[src/rtl/chacha_stream_sequencer.sv]
// Sequences one ChaCha ENCRYPT (opcode 0x08) transaction between the SPI byte link and the cipher core.
// Optional idle watchdog is compiled in when STREAM_TIMEOUT_EN is defined; otherwise o_timeout is 0.
module chacha_stream_sequencer #(
  parameter int FIFO_DEPTH     = 8,
  parameter int TIMEOUT_CYCLES = 65535
) (
  input  logic       i_Clk,
  input  logic       i_Rst_L,
  input  logic       i_RX_DV,
  input  logic [7:0] i_RX_Byte,
  input  logic       i_TX_Ready,
  output logic       o_TX_DV,
  output logic [7:0] o_TX_Byte,
  output logic       o_start,
  output logic [7:0] o_plaintext,
  output logic       o_plain_valid,
  input  logic       i_plain_ready,
  input  logic [7:0] i_cyphertext,
  input  logic       i_cypher_valid,
  output logic       o_cypher_ready,
  output logic       o_busy,
  output logic       o_overflow,
  output logic       o_timeout
);

  localparam int AW = $clog2(FIFO_DEPTH);
  localparam logic [7:0] OP_ENCRYPT = 8'h08;
  localparam logic [AW:0] PTR_ONE = {{AW{1'b0}}, 1'b1};

  localparam logic [2:0] ST_IDLE   = 3'd0;
  localparam logic [2:0] ST_LEN    = 3'd1;
  localparam logic [2:0] ST_START  = 3'd2;
  localparam logic [2:0] ST_STREAM = 3'd3;
  localparam logic [2:0] ST_DONE   = 3'd4;

  logic [2:0]  state_q, state_d;
  logic [8:0]  len_q, len_d;
  logic [8:0]  rx_cnt_q, rx_cnt_d;
  logic [8:0]  tx_cnt_q, tx_cnt_d;
  logic [AW:0] in_wr_q, in_wr_d, in_rd_q, in_rd_d;
  logic [AW:0] out_wr_q, out_wr_d, out_rd_q, out_rd_d;
  logic        tx_dv_q, tx_dv_d;
  logic [7:0]  tx_byte_q, tx_byte_d;
  logic        overflow_q, overflow_d;

  logic [7:0]  in_mem  [FIFO_DEPTH];
  logic [7:0]  out_mem [FIFO_DEPTH];

  logic        in_empty, in_full, out_empty, out_full;
  logic        in_push, in_pop, out_push, out_pop;
  logic        in_stream, rx_take, rx_drop, flush, wd_fire;
  logic [7:0]  in_head, out_head;

  // Pointers carry one extra wrap bit so full and empty are distinguishable.
  assign in_empty  = (in_wr_q == in_rd_q);
  assign in_full   = (in_wr_q[AW] != in_rd_q[AW]) && (in_wr_q[AW-1:0] == in_rd_q[AW-1:0]);
  assign out_empty = (out_wr_q == out_rd_q);
  assign out_full  = (out_wr_q[AW] != out_rd_q[AW]) && (out_wr_q[AW-1:0] == out_rd_q[AW-1:0]);
  assign in_head   = in_mem[in_rd_q[AW-1:0]];
  assign out_head  = out_mem[out_rd_q[AW-1:0]];

  assign in_stream = (state_q == ST_STREAM);
  assign in_pop    = !in_empty && i_plain_ready;
  assign rx_take   = in_stream && i_RX_DV && (rx_cnt_q < len_q);
  // A full FIFO still accepts a byte when the head leaves in the same cycle.
  assign in_push   = rx_take && (!in_full || in_pop);
  assign rx_drop   = rx_take && in_full && !in_pop;
  assign out_push  = i_cypher_valid && o_cypher_ready;
  assign out_pop   = in_stream && !out_empty && i_TX_Ready && !tx_dv_q;
  assign flush     = wd_fire || (state_q == ST_LEN);

  assign o_plain_valid  = !in_empty;
  assign o_plaintext    = in_empty ? 8'h00 : in_head;
  assign o_cypher_ready = in_stream && !out_full;
  assign o_TX_DV        = tx_dv_q;
  assign o_TX_Byte      = tx_byte_q;
  assign o_start        = (state_q == ST_START);
  assign o_busy         = (state_q != ST_IDLE);
  assign o_overflow     = overflow_q;

  always_comb begin
    state_d    = state_q;
    len_d      = len_q;
    rx_cnt_d   = rx_cnt_q;
    tx_cnt_d   = tx_cnt_q;
    overflow_d = overflow_q;
    case (state_q)
      ST_IDLE: begin
        if (i_RX_DV && (i_RX_Byte == OP_ENCRYPT)) begin
          state_d    = ST_LEN;
          overflow_d = 1'b0;
        end
      end
      ST_LEN: begin
        if (i_RX_DV) begin
          // A length byte of zero encodes 256.
          len_d    = {(i_RX_Byte == 8'h00), i_RX_Byte};
          rx_cnt_d = '0;
          tx_cnt_d = '0;
          state_d  = ST_START;
        end
      end
      ST_START: state_d = ST_STREAM;
      ST_STREAM: begin
        if (rx_take) rx_cnt_d = rx_cnt_q + 9'd1;
        if (rx_drop) overflow_d = 1'b1;
        if (out_pop) begin
          tx_cnt_d = tx_cnt_q + 9'd1;
          if ((tx_cnt_q + 9'd1) == len_q) state_d = ST_DONE;
        end
      end
      ST_DONE: state_d = ST_IDLE;
      default: state_d = ST_IDLE;
    endcase
    if (wd_fire) state_d = ST_IDLE;
  end

  always_comb begin
    in_wr_d   = in_push  ? (in_wr_q + PTR_ONE)  : in_wr_q;
    in_rd_d   = in_pop   ? (in_rd_q + PTR_ONE)  : in_rd_q;
    out_wr_d  = out_push ? (out_wr_q + PTR_ONE) : out_wr_q;
    out_rd_d  = out_pop  ? (out_rd_q + PTR_ONE) : out_rd_q;
    if (flush) begin
      in_wr_d  = '0;
      in_rd_d  = '0;
      out_wr_d = '0;
      out_rd_d = '0;
    end
    tx_dv_d   = out_pop;
    tx_byte_d = out_pop ? out_head : tx_byte_q;
  end

  always_ff @(posedge i_Clk or negedge i_Rst_L) begin
    if (!i_Rst_L) begin
      state_q    <= ST_IDLE;
      len_q      <= '0;
      rx_cnt_q   <= '0;
      tx_cnt_q   <= '0;
      in_wr_q    <= '0;
      in_rd_q    <= '0;
      out_wr_q   <= '0;
      out_rd_q   <= '0;
      tx_dv_q    <= 1'b0;
      tx_byte_q  <= '0;
      overflow_q <= 1'b0;
    end else begin
      state_q    <= state_d;
      len_q      <= len_d;
      rx_cnt_q   <= rx_cnt_d;
      tx_cnt_q   <= tx_cnt_d;
      in_wr_q    <= in_wr_d;
      in_rd_q    <= in_rd_d;
      out_wr_q   <= out_wr_d;
      out_rd_q   <= out_rd_d;
      tx_dv_q    <= tx_dv_d;
      tx_byte_q  <= tx_byte_d;
      overflow_q <= overflow_d;
    end
  end

  // Storage needs no reset: the pointers alone define what is valid.
  always_ff @(posedge i_Clk) begin
    if (in_push)  in_mem[in_wr_q[AW-1:0]]   <= i_RX_Byte;
    if (out_push) out_mem[out_wr_q[AW-1:0]] <= i_cyphertext;
  end

`ifdef STREAM_TIMEOUT_EN
  localparam logic [15:0] WD_LAST = 16'(TIMEOUT_CYCLES - 1);

  logic [15:0] wd_q, wd_d;
  logic        timeout_q, timeout_d;

  always_comb begin
    wd_d      = '0;
    wd_fire   = 1'b0;
    timeout_d = timeout_q;
    if ((state_q == ST_IDLE) && i_RX_DV && (i_RX_Byte == OP_ENCRYPT)) timeout_d = 1'b0;
    // Any RX byte, core handshake or TX pulse counts as progress.
    if ((state_q == ST_LEN) || in_stream) begin
      if (!(i_RX_DV || in_pop || out_pop)) begin
        if (wd_q == WD_LAST) begin
          wd_fire   = 1'b1;
          timeout_d = 1'b1;
        end else begin
          wd_d = wd_q + 16'd1;
        end
      end
    end
  end

  always_ff @(posedge i_Clk or negedge i_Rst_L) begin
    if (!i_Rst_L) begin
      wd_q      <= '0;
      timeout_q <= 1'b0;
    end else begin
      wd_q      <= wd_d;
      timeout_q <= timeout_d;
    end
  end

  assign o_timeout = timeout_q;
`else
  logic unused_timeout_cfg;
  assign unused_timeout_cfg = (TIMEOUT_CYCLES != 0);
  assign wd_fire   = 1'b0;
  assign o_timeout = 1'b0;
`endif

endmodule
[config.mk]
export PLATFORM = asap7
export DESIGN_NAME = chacha_stream_sequencer
export DESIGN_NICKNAME = d
export VERILOG_FILES = /design/src/rtl/chacha_stream_sequencer.sv
export SDC_FILE = /design/constraint.sdc
export NUM_CORES = 1
export LEC_CHECK = 0
export BUFFER_PORTS_ARGS = -buffer_cell BUFx3_ASAP7_75t_R
export CAP_MARGIN = 40
export CORE_UTILIZATION = 67
export CORNER = BC
export DETAILED_ROUTE_END_ITERATION = 7
export GPL_ROUTABILITY_DRIVEN = 0
export PLACE_DENSITY = 0.88
export SYNTH_ARGS = -nofsm -noshare
export SYNTH_HDL_FRONTEND = slang
export SYNTH_SLANG_ARGS = --single-unit
[constraint.sdc]
# times in ps, capacitances in fF
create_clock -name i_Clk -period 630 [get_ports i_Clk]
set_input_delay 189 -clock i_Clk [delete_from_list [all_inputs] [get_ports i_Clk]]
set_output_delay 189 -clock i_Clk [all_outputs]
set_load 2 [all_outputs]
**Word-level counts from Yosys, hierarchy flattened**

Memories as Yosys holds them, arrays and structs flattened. A register that Yosys moved wholly into a read port is not among the register bits.
Index checks and enable logic that the tools add are counted.

- Bits in writable memories: 128
- Input bits: 22
- Memories kept: 2
- Output and inout bits: 23
- Register bits after elaboration: 48

- Reductions and logical operators: 36
- Mux-type cells: 26
- Equal/unequal tests: 17
- Add/subtract/negate cells: 6
- $lt $le $gt $ge: 1

Memories:

| memory | words | bits a word | read ports | clocked after Yosys merged registers in | write ports | RTL line | text |
|---|---|---|---|---|---|---|---|
| in_mem | 8 | 8 | 1 | 0 | 1 | 46 | `logic [7:0] in_mem [FIFO_DEPTH];` |
| out_mem | 8 | 8 | 1 | 1 | 1 | 47 | `logic [7:0] out_mem [FIFO_DEPTH];` |

Operators by type and width:

| operator | number |
|---|---|
| 9-bit case mux with 2 select lines | 2 |
| 4-bit 2-to-1 mux | 8 |
| 9-bit 2-to-1 mux | 3 |
| 9-bit by 1-bit adder with 9-bit output, second input constant | 2 |
| 4-bit by 1-bit adder with 4-bit output, second input constant | 4 |
| 1-bit logical AND | 14 |
| 3-bit 2-to-1 mux | 4 |
| 3-bit case mux with 4 select lines | 1 |
| 2-bit nonzero test | 6 |
| 9-bit equality test | 1 |
| 9-bit < comparator | 1 |
| 3-bit AND reduction | 3 |
| 4-bit equality test | 2 |
| 8-bit by 4-bit equality test with 1-bit output, second input constant | 1 |
| 8-bit logical NOT | 1 |
| 8-bit 2-to-1 mux | 1 |
| 1-bit logical NOT | 7 |
| 3-bit by 2-bit equality test with 1-bit output, second input constant | 2 |
| 3-bit equality test | 2 |
| 1-bit 2-to-1 mux | 6 |
| 2-bit by 1-bit inequality test with 1-bit output, second input constant | 3 |
| 2-bit inequality test, second input constant | 3 |
| 4-bit AND reduction | 1 |
| 3-bit by 1-bit equality test with 1-bit output, second input constant | 1 |
| 6 further kinds | 7 |

**Depth between registers and ports, before layout**

Gate-level depths: netlist of run 1.

- Depth in word-level cells: 7
- Depth in mapped cells: 10
- Gate-level depth less buffers: 7

**Least setup slack after synthesis of run 1**

Ideal clock, no wire load.

- Kind: input -> register
- Start: in i_RX_Byte[5]
- End: reg state_q[1]
- Stages on the path: 8
- Arrival time: 383.4 ps
- Buffers on the path: 1
- Setup time: 5.9 ps
- Slack: 240.6 ps
- Path through: BUFx3 -> OR4x1 -> OR5x1 -> AND2x2 -> OR5x1 -> OR3x1 -> OR4x1 -> OA211x2

- Cells in the longest elaborated chain, start to end: 4

RTL lines:

| what | RTL line | text |
|---|---|---|
| start, declared | 10 | `input logic [7:0] i_RX_Byte,` |
| 8-bit by 4-bit equality test with 1-bit output | 89 | `if (i_RX_DV && (i_RX_Byte == OP_ENCRYPT)) begin` |
| 1-bit logical AND | 89 |  |
| 2-bit inequality test (no line) | - |  |
| 4-bit AND reduction (no line) | - |  |
| end signal, assigned | 147 | `state_q <= state_d;` |
| end, declared | 36 | `logic [2:0] state_q, state_d;` |

No other way between the ends.
A chain may end at the register's enable or synchronous reset.

**Worst setup path after layout of run 1**

- Start: reg in_rd_q[0]
- End: out o_plaintext[0]

- Cells in the longest elaborated chain, start to end: 2

RTL lines:

| what | RTL line | text |
|---|---|---|
| start, declared | 40 | `logic [AW:0] in_wr_q, in_wr_d, in_rd_q, in_rd_d;` |
| start signal, assigned | 152 | `in_rd_q <= in_rd_d;` |
| memory 8 x 8 bit or 4-bit equality test (tied branches) | - |  |
| 8-bit 2-to-1 mux (*) | 73 | `assign o_plaintext = in_empty ? 8'h00 : in_head;` |
| end, declared | 15 | `output logic [7:0] o_plaintext,` |

Every way passes the cells marked *; elsewhere a longest branch is shown, timed or not.

==> run summary, run 1 <==
outcome = completed
layout cell share with drive strength beyond 1 = 0.2850
hold crit path type = reg2reg
1st-pass router iterations = 6
area grow syn2layout = 7.941%
final setup fails = 0
Final Cycle Share = 0.8374
Routed WL per cell = 2.049 um
clk_skew = 4.444 ps
Final min period = 527.6 ps
Slew Limit Headroom = 0.4566
Worst Path Required = 441 ps
leak pwr = 90.92 nW
Crit path top cell by count = OA211x2
Slew @ Worst Pin = 173.9 ps
Worst Setup SP = in_rd_q[0]$_DFFE_PN0P_
post-synth top area share = 0.2692
Synth cell types = 35
IO buf count = 43
setup bufs post-CTS = 0
placed insts = 1,201
most frequent cells in the layout = 172 x NAND2x1, 128 x DFFHQNx1, 120 x INVx1, 106 x OA21x2, 87 x AO21x1
cell area after synthesis = 138.6 um^2
max-cap viol count = 0
GR Overflow Total = 0
startpoint types = flop
hold path depth = 2
Hold Path End = out_mem[7][2]$_DFFE_PP_
reg2reg end = out_rd_q[3]$_DFFE_PN0P_
largest cells by area after synthesis = DFFHQNx1 27%, DFFASRHQNx1 15%, NAND2x1 11%, OA21x2 7.8%, OA211x2 5.9%
clock buffer depth = 2
sequential area share after synthesis = 0.4224
Die Ht = 16.38 um
buffers plus inverters on the worst setup path = 2
flop2flop setup slack = 224 ps
fin util = 0.7448
worst vdd ir = 4.695 mV
pin count of the biggest net entering global routing = 57
# clock sinks = 184
post_cts resized = 0
total clock buffers created by CTS = 17
Die ar. = 268.4 um^2
H-tree levels = 4
Avg Cell Area, Syn = 0.1290 um^2
Routed WL = 2529 um
register bit count reported by yosys = 184
CP Max Fanout = 26
critical-path cell list = INVx2 -> NAND2x1 -> OA211x2 -> OR3x1 -> OA211x2 -> BUFx3
CP delay by family, top = flip-flops
critical path's largest stage delay = 98 ps
root buf cell = BUFx4
DR vias/cell = 7.694
slowest library cell on the worst path = DFFASRHQNx1
Final Max Tran Viols = 0
final-stage net count = 1,139
diode count = 0
commonest non-fill, non-tap cell in the layout = NAND2x1
io pins = 45
pwr/cell area = 10,870 nW/um^2
Final Hold Viols = 0
row cnt = 52
starting DRC count in detailed routing = 228
Tot GR Track Use = 0.1147
hold buffers post-CTS = 0
core area = 200.9 um^2
via count = 9,495
crit path capture type = output pin
Yosys top cell by area = DFFHQNx1
synth warn = 1
first-pass GRT wire length = 3999 um
Initial Util = 0.6900
Clk pin slew, worst setup/hold paths = 15 ps
Finished Layout Cells = 1,234
antenna viol nets, final = 0
Max Clk Rate = 1895 MHz
TNS Setup = 0 ps
RSZ-0062 raised after global routing = false
kind of critical path = reg2out
Die Span X = 16.38 um
Final HPWL DP = 1742 um
Syn Inst Count = 1,075
r2r worst-path depth = 7
CTS tree = built
dpl ws = 176.0 ps
worst flop-to-flop path startpoint = out_rd_q[1]$_DFFE_PN0P_
Crit path arrival time = 339 ps
HP Start = out_mem[7][2]$_DFFE_PP_
vias in the first global route = 8,269
worst skew pair latency = 65 ps
residual DRC count = 0
Final Worst Setup Slack = 102.4 ps
-- per-layer routing --
layer  global-route usage  routed length [um]
M4                0.02687                 250
M7                      0                   0
M3                 0.2483                1338
M2                 0.2605                 886
M5                0.02099                  53
M6                      0                   0
-- final cells by class --
| class | count | area (um^2) |
|---|---|---|
| clock buffer | 18 | 3.805 |
| clock inverter | 14 | 3.558 |
| fill | 1009 | 51.28 |
| inverter | 121 | 5.307 |
| multi-input combinational | 689 | 68.54 |
| sequential | 184 | 58.55 |
| tap | 104 | 3.033 |
| tie | 57 | 2.493 |
| timing repair buffer | 47 | 4.345 |
-- cells by family after synthesis --
logic type                Yosys count  share of synthesized area
and+or+nand+nor                   360                     0.2325
AOI/OAI and AO/OA                 299                     0.2272
buffers and inverters             200                    0.08256
DFF                               184                     0.4224
xor gates and xnor gates           30                    0.03471
other                               2                  0.0006310
-- per-stage QoR --
step	area, um^2	hold slack (ps)	power [mW]
after detailed placement	142.0	44.45	1.239
final	149.6	45.19	1.627
after global placement	142.0	44.50	1.231
after global routing	149.6	46.21	1.668
after floorplan	141.0	43.28	1.152
after CTS	149.3	45.22	1.624
-- report_power, final --
group / internal (mW) / total (mW) / switching (mW)
Combinational: 0.347 / 0.627 / 0.280
Sequential: 0.512 / 0.607 / 0.0949
Clock: 0.194 / 0.394 / 0.200
-- worst max path at each step --
| stage | to | slack [ps] | cells after the start |
|---|---|---|---|
| floorplan | state_q[1]$_DFFE_PN0P_ | 241 | 8 |
| global placement | o_plaintext[1] | 179 | 5 |
| detailed placement | o_plaintext[0] | 176 | 6 |
| CTS | o_plaintext[0] | 105 | 6 |
| global route | o_plaintext[6] | 95 | 6 |
| finish | o_plaintext[0] | 102 | 6 |
-- synthesized netlist by cell type --
master and number:
AND2x2 23, AND3x1 68, AND4x1 6, AO211x2 3, AO21x1 87, AO31x2 1, AO32x1 6, AOI211x1 1
AOI21x1 6, AOI22x1 1, BUFx2 63, BUFx3 13, BUFx4f 1, BUFx6f 2, DFFASRHQNx1 56, DFFHQNx1 128
INVx1 120, INVx2 1, NAND2x1 172, NAND3x1 2, NOR2x1 12, NOR3x1 2, OA211x2 70, OA21x2 106
OA22x2 1, OAI21x1 13, OAI22x1 4, OR2x2 8, OR3x1 48, OR4x1 13, OR5x1 6, TIEHIx1 1
TIELOx1 1, XNOR2x2 14, XOR2x2 16
-- flip-flops by register name, indices dropped and copies added (netlist names), 3 cells and up --
| name | count |
|---|---|
| in_wr_q | 4 |
| out_rd_q | 4 |
| tx_cnt_q | 9 |
| state_q | 3 |
| len_q | 9 |
| out_wr_q | 4 |
| o_TX_Byte | 8 |
| in_rd_q | 4 |
| rx_cnt_q | 9 |
| out_mem | 64 |
| in_mem | 64 |
-- tightest hold or removal path: cells and delay by family (launching register included) --
family | cells | cell delay, ps
flops | 1 | 39
simple gates | 1 | 7
compound gates | 1 | 11
Power figures use the tool's default switching activity.
==> inputs of run 2 (changes only) <==
--- a/config.mk
+++ b/config.mk
@@ -7,11 +7,11 @@
 export LEC_CHECK = 0
 export BUFFER_PORTS_ARGS = -buffer_cell BUFx3_ASAP7_75t_R
 export CAP_MARGIN = 40
-export CORE_UTILIZATION = 67
+export CORE_UTILIZATION = 56
 export CORNER = BC
 export DETAILED_ROUTE_END_ITERATION = 7
 export GPL_ROUTABILITY_DRIVEN = 0
-export PLACE_DENSITY = 0.88
+export PLACE_DENSITY = 0.78
 export SYNTH_ARGS = -nofsm -noshare
 export SYNTH_HDL_FRONTEND = slang
 export SYNTH_SLANG_ARGS = --single-unit
==> constraint.sdc (replaced) <==
# times in ps, capacitances in fF
create_clock -name i_Clk -period 470 [get_ports i_Clk]
set_input_delay 141 -clock i_Clk [delete_from_list [all_inputs] [get_ports i_Clk]]
set_output_delay 141 -clock i_Clk [all_outputs]
set_load 2 [all_outputs]
==> run 2 against run 1 <==
Against the previous run:
- non-clock buffer count rose by 4
- setup slack worse by 56 ps
- critical endpoint is now o_plaintext[5]
- clock skew is 1.3 ps higher
- clock power grew 43%
==> run summary, run 2 (synthesized netlist as in run 1, its figures left out) <==
hold buffers post-CTS = 0
Die ar. = 314.5 um^2
CTS tree = built
dpl ws = 108.0 ps
Final Worst Setup Slack = 46.49 ps
critical-path cell list = XOR2x2 -> OR4x1 -> OA211x2 -> BUFx3
startpoint types = flop
RSZ-0062 raised after global routing = false
GR Overflow Total = 0
Slew Limit Headroom = 0.5839
fillcell total = 1,214
via count = 9,252
antenna viol nets, final = 0
worst vdd ir = 8.419 mV
IO buf count = 43
switching portion of total power = 0.3601
Final min period = 423.5 ps
final-stage net count = 1,143
Initial Util = 0.5752
most used routing layer in global routing = M2
layout cell share with drive strength beyond 1 = 0.2875
leak pwr = 92.41 nW
post_cts resized = 0
critical path's largest stage delay = 75 ps
Final HPWL DP = 1749 um
Reg power frac = 0.356
Final Max Tran Viols = 0
total clock buffers created by CTS = 17
max-cap viol count = 0
H-tree levels = 4
fin util = 0.6264
area grow syn2layout = 8.897%
commonest non-fill, non-tap cell in the layout = NAND2x1
TNS Setup = 0 ps
hold crit path type = reg2reg
Routed WL = 2580 um
Final Cycle Share = 0.9011
first-pass GRT wire length = 4117 um
outcome = completed
footprint of the multi-input gates = 68.54 um^2
clock buffer depth = 2
Register Area = 58.55 um^2
Clock power frac = 0.253
Clk pin slew, worst setup/hold paths = 16 ps
Tot GR Track Use = 0.09914
Die Span X = 17.73 um
pin count of the biggest net entering global routing = 57
# clock sinks = 184
Psw = 0.8017 mW
row cnt = 57
Total Power = 2.226 mW
DR vias/cell = 7.413
kind of critical path = reg2out
crit path capture type = output pin
Slew @ Worst Pin = 133.1 ps
root buf cell = BUFx4
clk_skew = 5.741 ps
setup bufs post-CTS = 0
io pins = 45
pwr/cell area = 14,750 nW/um^2
1st-pass router iterations = 4
Combinational Power Share = 0.390
P_int = 1.425 mW
Max Clk Rate = 2361 MHz
GRT M3 Usage = 0.2005
final setup fails = 0
residual DRC count = 0
CP Max Fanout = 12
Routed WL per cell = 2.067 um
Worst Path Required = 329 ps
Final Hold Viols = 0
M2 usage = 0.2392
diode count = 0
slowest library cell on the worst path = DFFASRHQNx1
vias in the first global route = 8,217
Crit path arrival time = 283 ps
Die Ht = 17.73 um
global-route track usage on M4 = 0.02276
most frequent cells in the layout = 172 x NAND2x1, 128 x DFFHQNx1, 120 x INVx1, 106 x OA21x2, 87 x AO21x1
starting DRC count in detailed routing = 196
core area = 241.0 um^2
worst skew pair latency = 65 ps
run 2: cell count changes in the layout (fill, tap and decap cells not counted), sizes merged:
| cell | delta |
|---|---|
| BUF | +4 |
| CKINVDC | +1 |
| INV | -1 |
run 2: power groups by stage:
stage,logic (mW),registers (mW),clock network [mW]
after detailed placement,0.863,0.811,0
after global routing,0.902,0.800,0.583
after floorplan,0.765,0.779,0
final,0.869,0.794,0.564
after CTS,0.867,0.794,0.566
after global placement,0.851,0.811,0
run 2: final cells by class:
type | instances | share of cell area
Tap cell | 114 | 0.02202
Multi-Input combinational cell | 689 | 0.4540
Sequential cell | 184 | 0.3879
Inverter | 121 | 0.03516
Clock inverter | 14 | 0.02656
Tie cell | 57 | 0.01652
Clock buffer | 18 | 0.02521
Timing Repair Buffer | 51 | 0.03264
run 2: critical path, delay by kind of cell (launching register included):
family | cells | cell delay, ps
flops | 1 | 75
simple gates | 1 | 47
buf+inv | 1 | 15
xor+xnor | 1 | 38
compound gates | 1 | 42
run 2: final timing paths:
| path | startpoint | endpoint | slack, ps | cells past startpoint |
|---|---|---|---|---|
| max | in_rd_q[2]$_DFFE_PN0P_ | o_plaintext[5] | 46 | 4 |
| min | out_mem[6][2]$_DFFE_PP_ | out_mem[6][2]$_DFFE_PP_ | 45 | 2 |
| max reg2reg | out_rd_q[0]$_DFFE_PN0P_ | out_rd_q[3]$_DFFE_PN0P_ | 122 | 8 |
| min reg2reg | out_mem[6][2]$_DFFE_PP_ | out_mem[6][2]$_DFFE_PP_ | 45 | 2 |
| max in group asynchronous | i_Rst_L | len_q[2]$_DFFE_PN0P_ | 347 | 2 |
| min in group asynchronous | i_Rst_L | rx_cnt_q[0]$_DFFE_PN0P_ | 87 | 2 |
run 2: through the flow:
step | hold slack [ps] | instance area (um^2) | std cells
6_report | 45.10 | 151.0 | 1248
3_5_place_dp | 44.75 | 143.1 | 1216
3_3_place_gp | 44.61 | 142.5 | 1214
5_1_grt | 46.37 | 151.0 | 1248
2_1_floorplan | 43.28 | 141.0 | 1130
4_1_cts | 45.25 | 151.0 | 1248
run 2: layer usage:
metal	wire (um)	part of all wire
M5	47	0.018
M2	1011	0.39
M6	0	0
M3	1297	0.50
M4	223	0.086
M7	0	0
==> inputs of run 3 (changes only) <==
--- a/config.mk
+++ b/config.mk
@@ -12,6 +12,7 @@
 export DETAILED_ROUTE_END_ITERATION = 7
 export GPL_ROUTABILITY_DRIVEN = 0
 export PLACE_DENSITY = 0.78
+export RECOVER_POWER = 100
 export SYNTH_ARGS = -nofsm -noshare
 export SYNTH_HDL_FRONTEND = slang
 export SYNTH_SLANG_ARGS = --single-unit
==> run 3 against run 2 <==
Against the previous run:
- sequential share of layout area rose by 0.17 points
- design area fell by 0.42%
- cell count did not move
- first-iteration DRC count rose by 7.7%
- critical endpoint is now o_plaintext[2]
- critical path depth did not move
- clock-buffer cell count did not move
- global-route usage did not move
- sequential cell count did not move
- wire length fell by 0.12%
- clock power barely moved
- setup slack improved by 0.67 ps
==> run summary, run 3 (synthesized netlist as in run 1, its figures left out) <==
outcome = completed
Worst Path Required = 329 ps
residual DRC count = 0
Combinational Power Share = 0.385
hold crit path type = reg2reg
layout cell share with drive strength beyond 1 = 0.2875
startpoint types = flop
starting DRC count in detailed routing = 211
commonest non-fill, non-tap cell in the layout = NAND2x1
Finished Layout Cells = 1,248
most used routing layer in global routing = M2
clock buffer depth = 2
IO buf count = 43
critical path depth = 4
Final Hold Viols = 0
H-tree levels = 4
P_int = 1.408 mW
Final Cycle Share = 0.8997
antenna viol nets, final = 0
r2r worst-path depth = 8
pin count of the biggest net entering global routing = 57
vias in the first global route = 8,217
Max Clk Rate = 2365 MHz
Slew Limit Headroom = 0.3314
area grow syn2layout = 8.435%
global-route track usage on M4 = 0.02276
buffers plus inverters on the worst setup path = 1
Slew @ Worst Pin = 214.0 ps
most frequent cells in the layout = 172 x NAND2x1, 128 x DFFHQNx1, 120 x INVx1, 106 x OA21x2, 87 x AO21x1
via count = 9,280
io pins = 45
critical path's largest stage delay = 75 ps
1st-pass router iterations = 4
Die Ht = 17.73 um
CP delay by family, top = flip-flops
Final min period = 422.8 ps
Placed Area = 143.1 um^2
Tot GR Track Use = 0.09914
RSZ-0062 raised after global routing = false
TNS Setup = 0 ps
placed insts = 1,216
clk_skew = 5.689 ps
Finished Cell Area = 150.3 um^2
diode count = 0
row cnt = 57
GRT M3 Usage = 0.2005
Routed WL per cell = 2.065 um
switching portion of total power = 0.3620
Initial Util = 0.5752
worst flop-to-flop path startpoint = out_rd_q[0]$_DFFE_PN0P_
Routed WL = 2577 um
Die ar. = 314.5 um^2
GR Overflow Total = 0
critical-path cell list = XOR2x2 -> OR4x1 -> OA211x2 -> BUFx2
worst vdd ir = 8.385 mV
Crit path arrival time = 282 ps
hold buffers post-CTS = 0
M2 usage = 0.2392
crit path to = o_plaintext[2]
flop2flop setup slack = 109 ps
final-stage net count = 1,143
Final HPWL DP = 1749 um
Clk pin slew, worst setup/hold paths = 16 ps
slowest library cell on the worst path = DFFASRHQNx1
reg2reg end = out_rd_q[3]$_DFFE_PN0P_
leak pwr = 91.41 nW
total clock buffers created by CTS = 17
Die Span X = 17.73 um
pwr/cell area = 14,690 nW/um^2
root buf cell = BUFx4
first-pass GRT wire length = 4117 um
crit path capture type = output pin
final setup fails = 0
CP Max Fanout = 12
max-cap viol count = 0
Reg power frac = 0.360
worst skew pair latency = 65 ps
Clock power frac = 0.256
DR vias/cell = 7.436
CTS tree = built
Final Max Tran Viols = 0
post_cts resized = 0
Psw = 0.7993 mW
kind of critical path = reg2out
Worst Setup SP = in_rd_q[2]$_DFFE_PN0P_
setup bufs post-CTS = 0
core area = 241.0 um^2
Total Power = 2.208 mW
# clock sinks = 184
## run 3: changes by cell type in the layout (fill, tap and decap cells not counted)
| cell | delta |
|---|---|
| BUFx3 | -27 |
| BUFx16f | -1 |
| BUFx2 | +28 |
## run 3: through the flow
step                        util  setup WS, ps  hold WS, ps
after global placement    0.5913         111.7        44.61
final                     0.6237         47.16        45.10
after CTS                 0.6264         47.44        45.25
after detailed placement  0.5940         108.0        44.75
after floorplan                -         128.6        43.28
after global routing      0.6237         37.13        46.37
## run 3: layout make-up
class | instances | area [um^2]
Timing Repair Buffer | 51 | 4.287
Tie cell | 57 | 2.493
Inverter | 121 | 5.307
Sequential cell | 184 | 58.55
Multi-Input combinational cell | 689 | 68.54
Clock inverter | 14 | 4.010
Tap cell | 114 | 3.324
Clock buffer | 18 | 3.805
Fill cell | 1222 | 90.69
## run 3: worst register-to-register path, stage delays in order, from the launching register on
cell and delay [ps]:
DFFASRHQNx1 95, XOR2x2 44, OR4x1 31, AND3x1 16, BUFx2 34, INVx1 61
OR4x1 25, XOR2x2 24, AND2x2 14
## run 3: layer usage
metal,wire (um),vias to the layer above
M1,-,3637
M2,1017,5096
M3,1295,487
M4,217,58
M5,45,2
M6,0,0
M7,0,-
## run 3: worst min-delay path by stage
stage,start,to,slack [ps],cells after the start
3_5_place_dp,out_mem[3][4]$_DFFE_PP_,out_mem[3][4]$_DFFE_PP_,45,2
5_1_grt,out_mem[7][0]$_DFFE_PP_,out_mem[7][0]$_DFFE_PP_,46,2
4_1_cts,out_mem[7][5]$_DFFE_PP_,out_mem[7][5]$_DFFE_PP_,45,2
6_report,out_mem[6][2]$_DFFE_PP_,out_mem[6][2]$_DFFE_PP_,45,2
3_3_place_gp,in_mem[5][1]$_DFFE_PP_,in_mem[5][1]$_DFFE_PP_,45,2
2_1_floorplan,rx_cnt_q[7]$_DFFE_PN0P_,rx_cnt_q[7]$_DFFE_PN0P_,43,1
## run 3: power groups by stage
stage               logic [mW]  registers [mW]  clock network (mW)
floorplan                0.765           0.779                   0
global placement         0.851           0.811                   0
detailed placement       0.863           0.811                   0
CTS                      0.867           0.794               0.566
global route             0.883           0.801               0.583
finish                   0.850           0.794               0.564
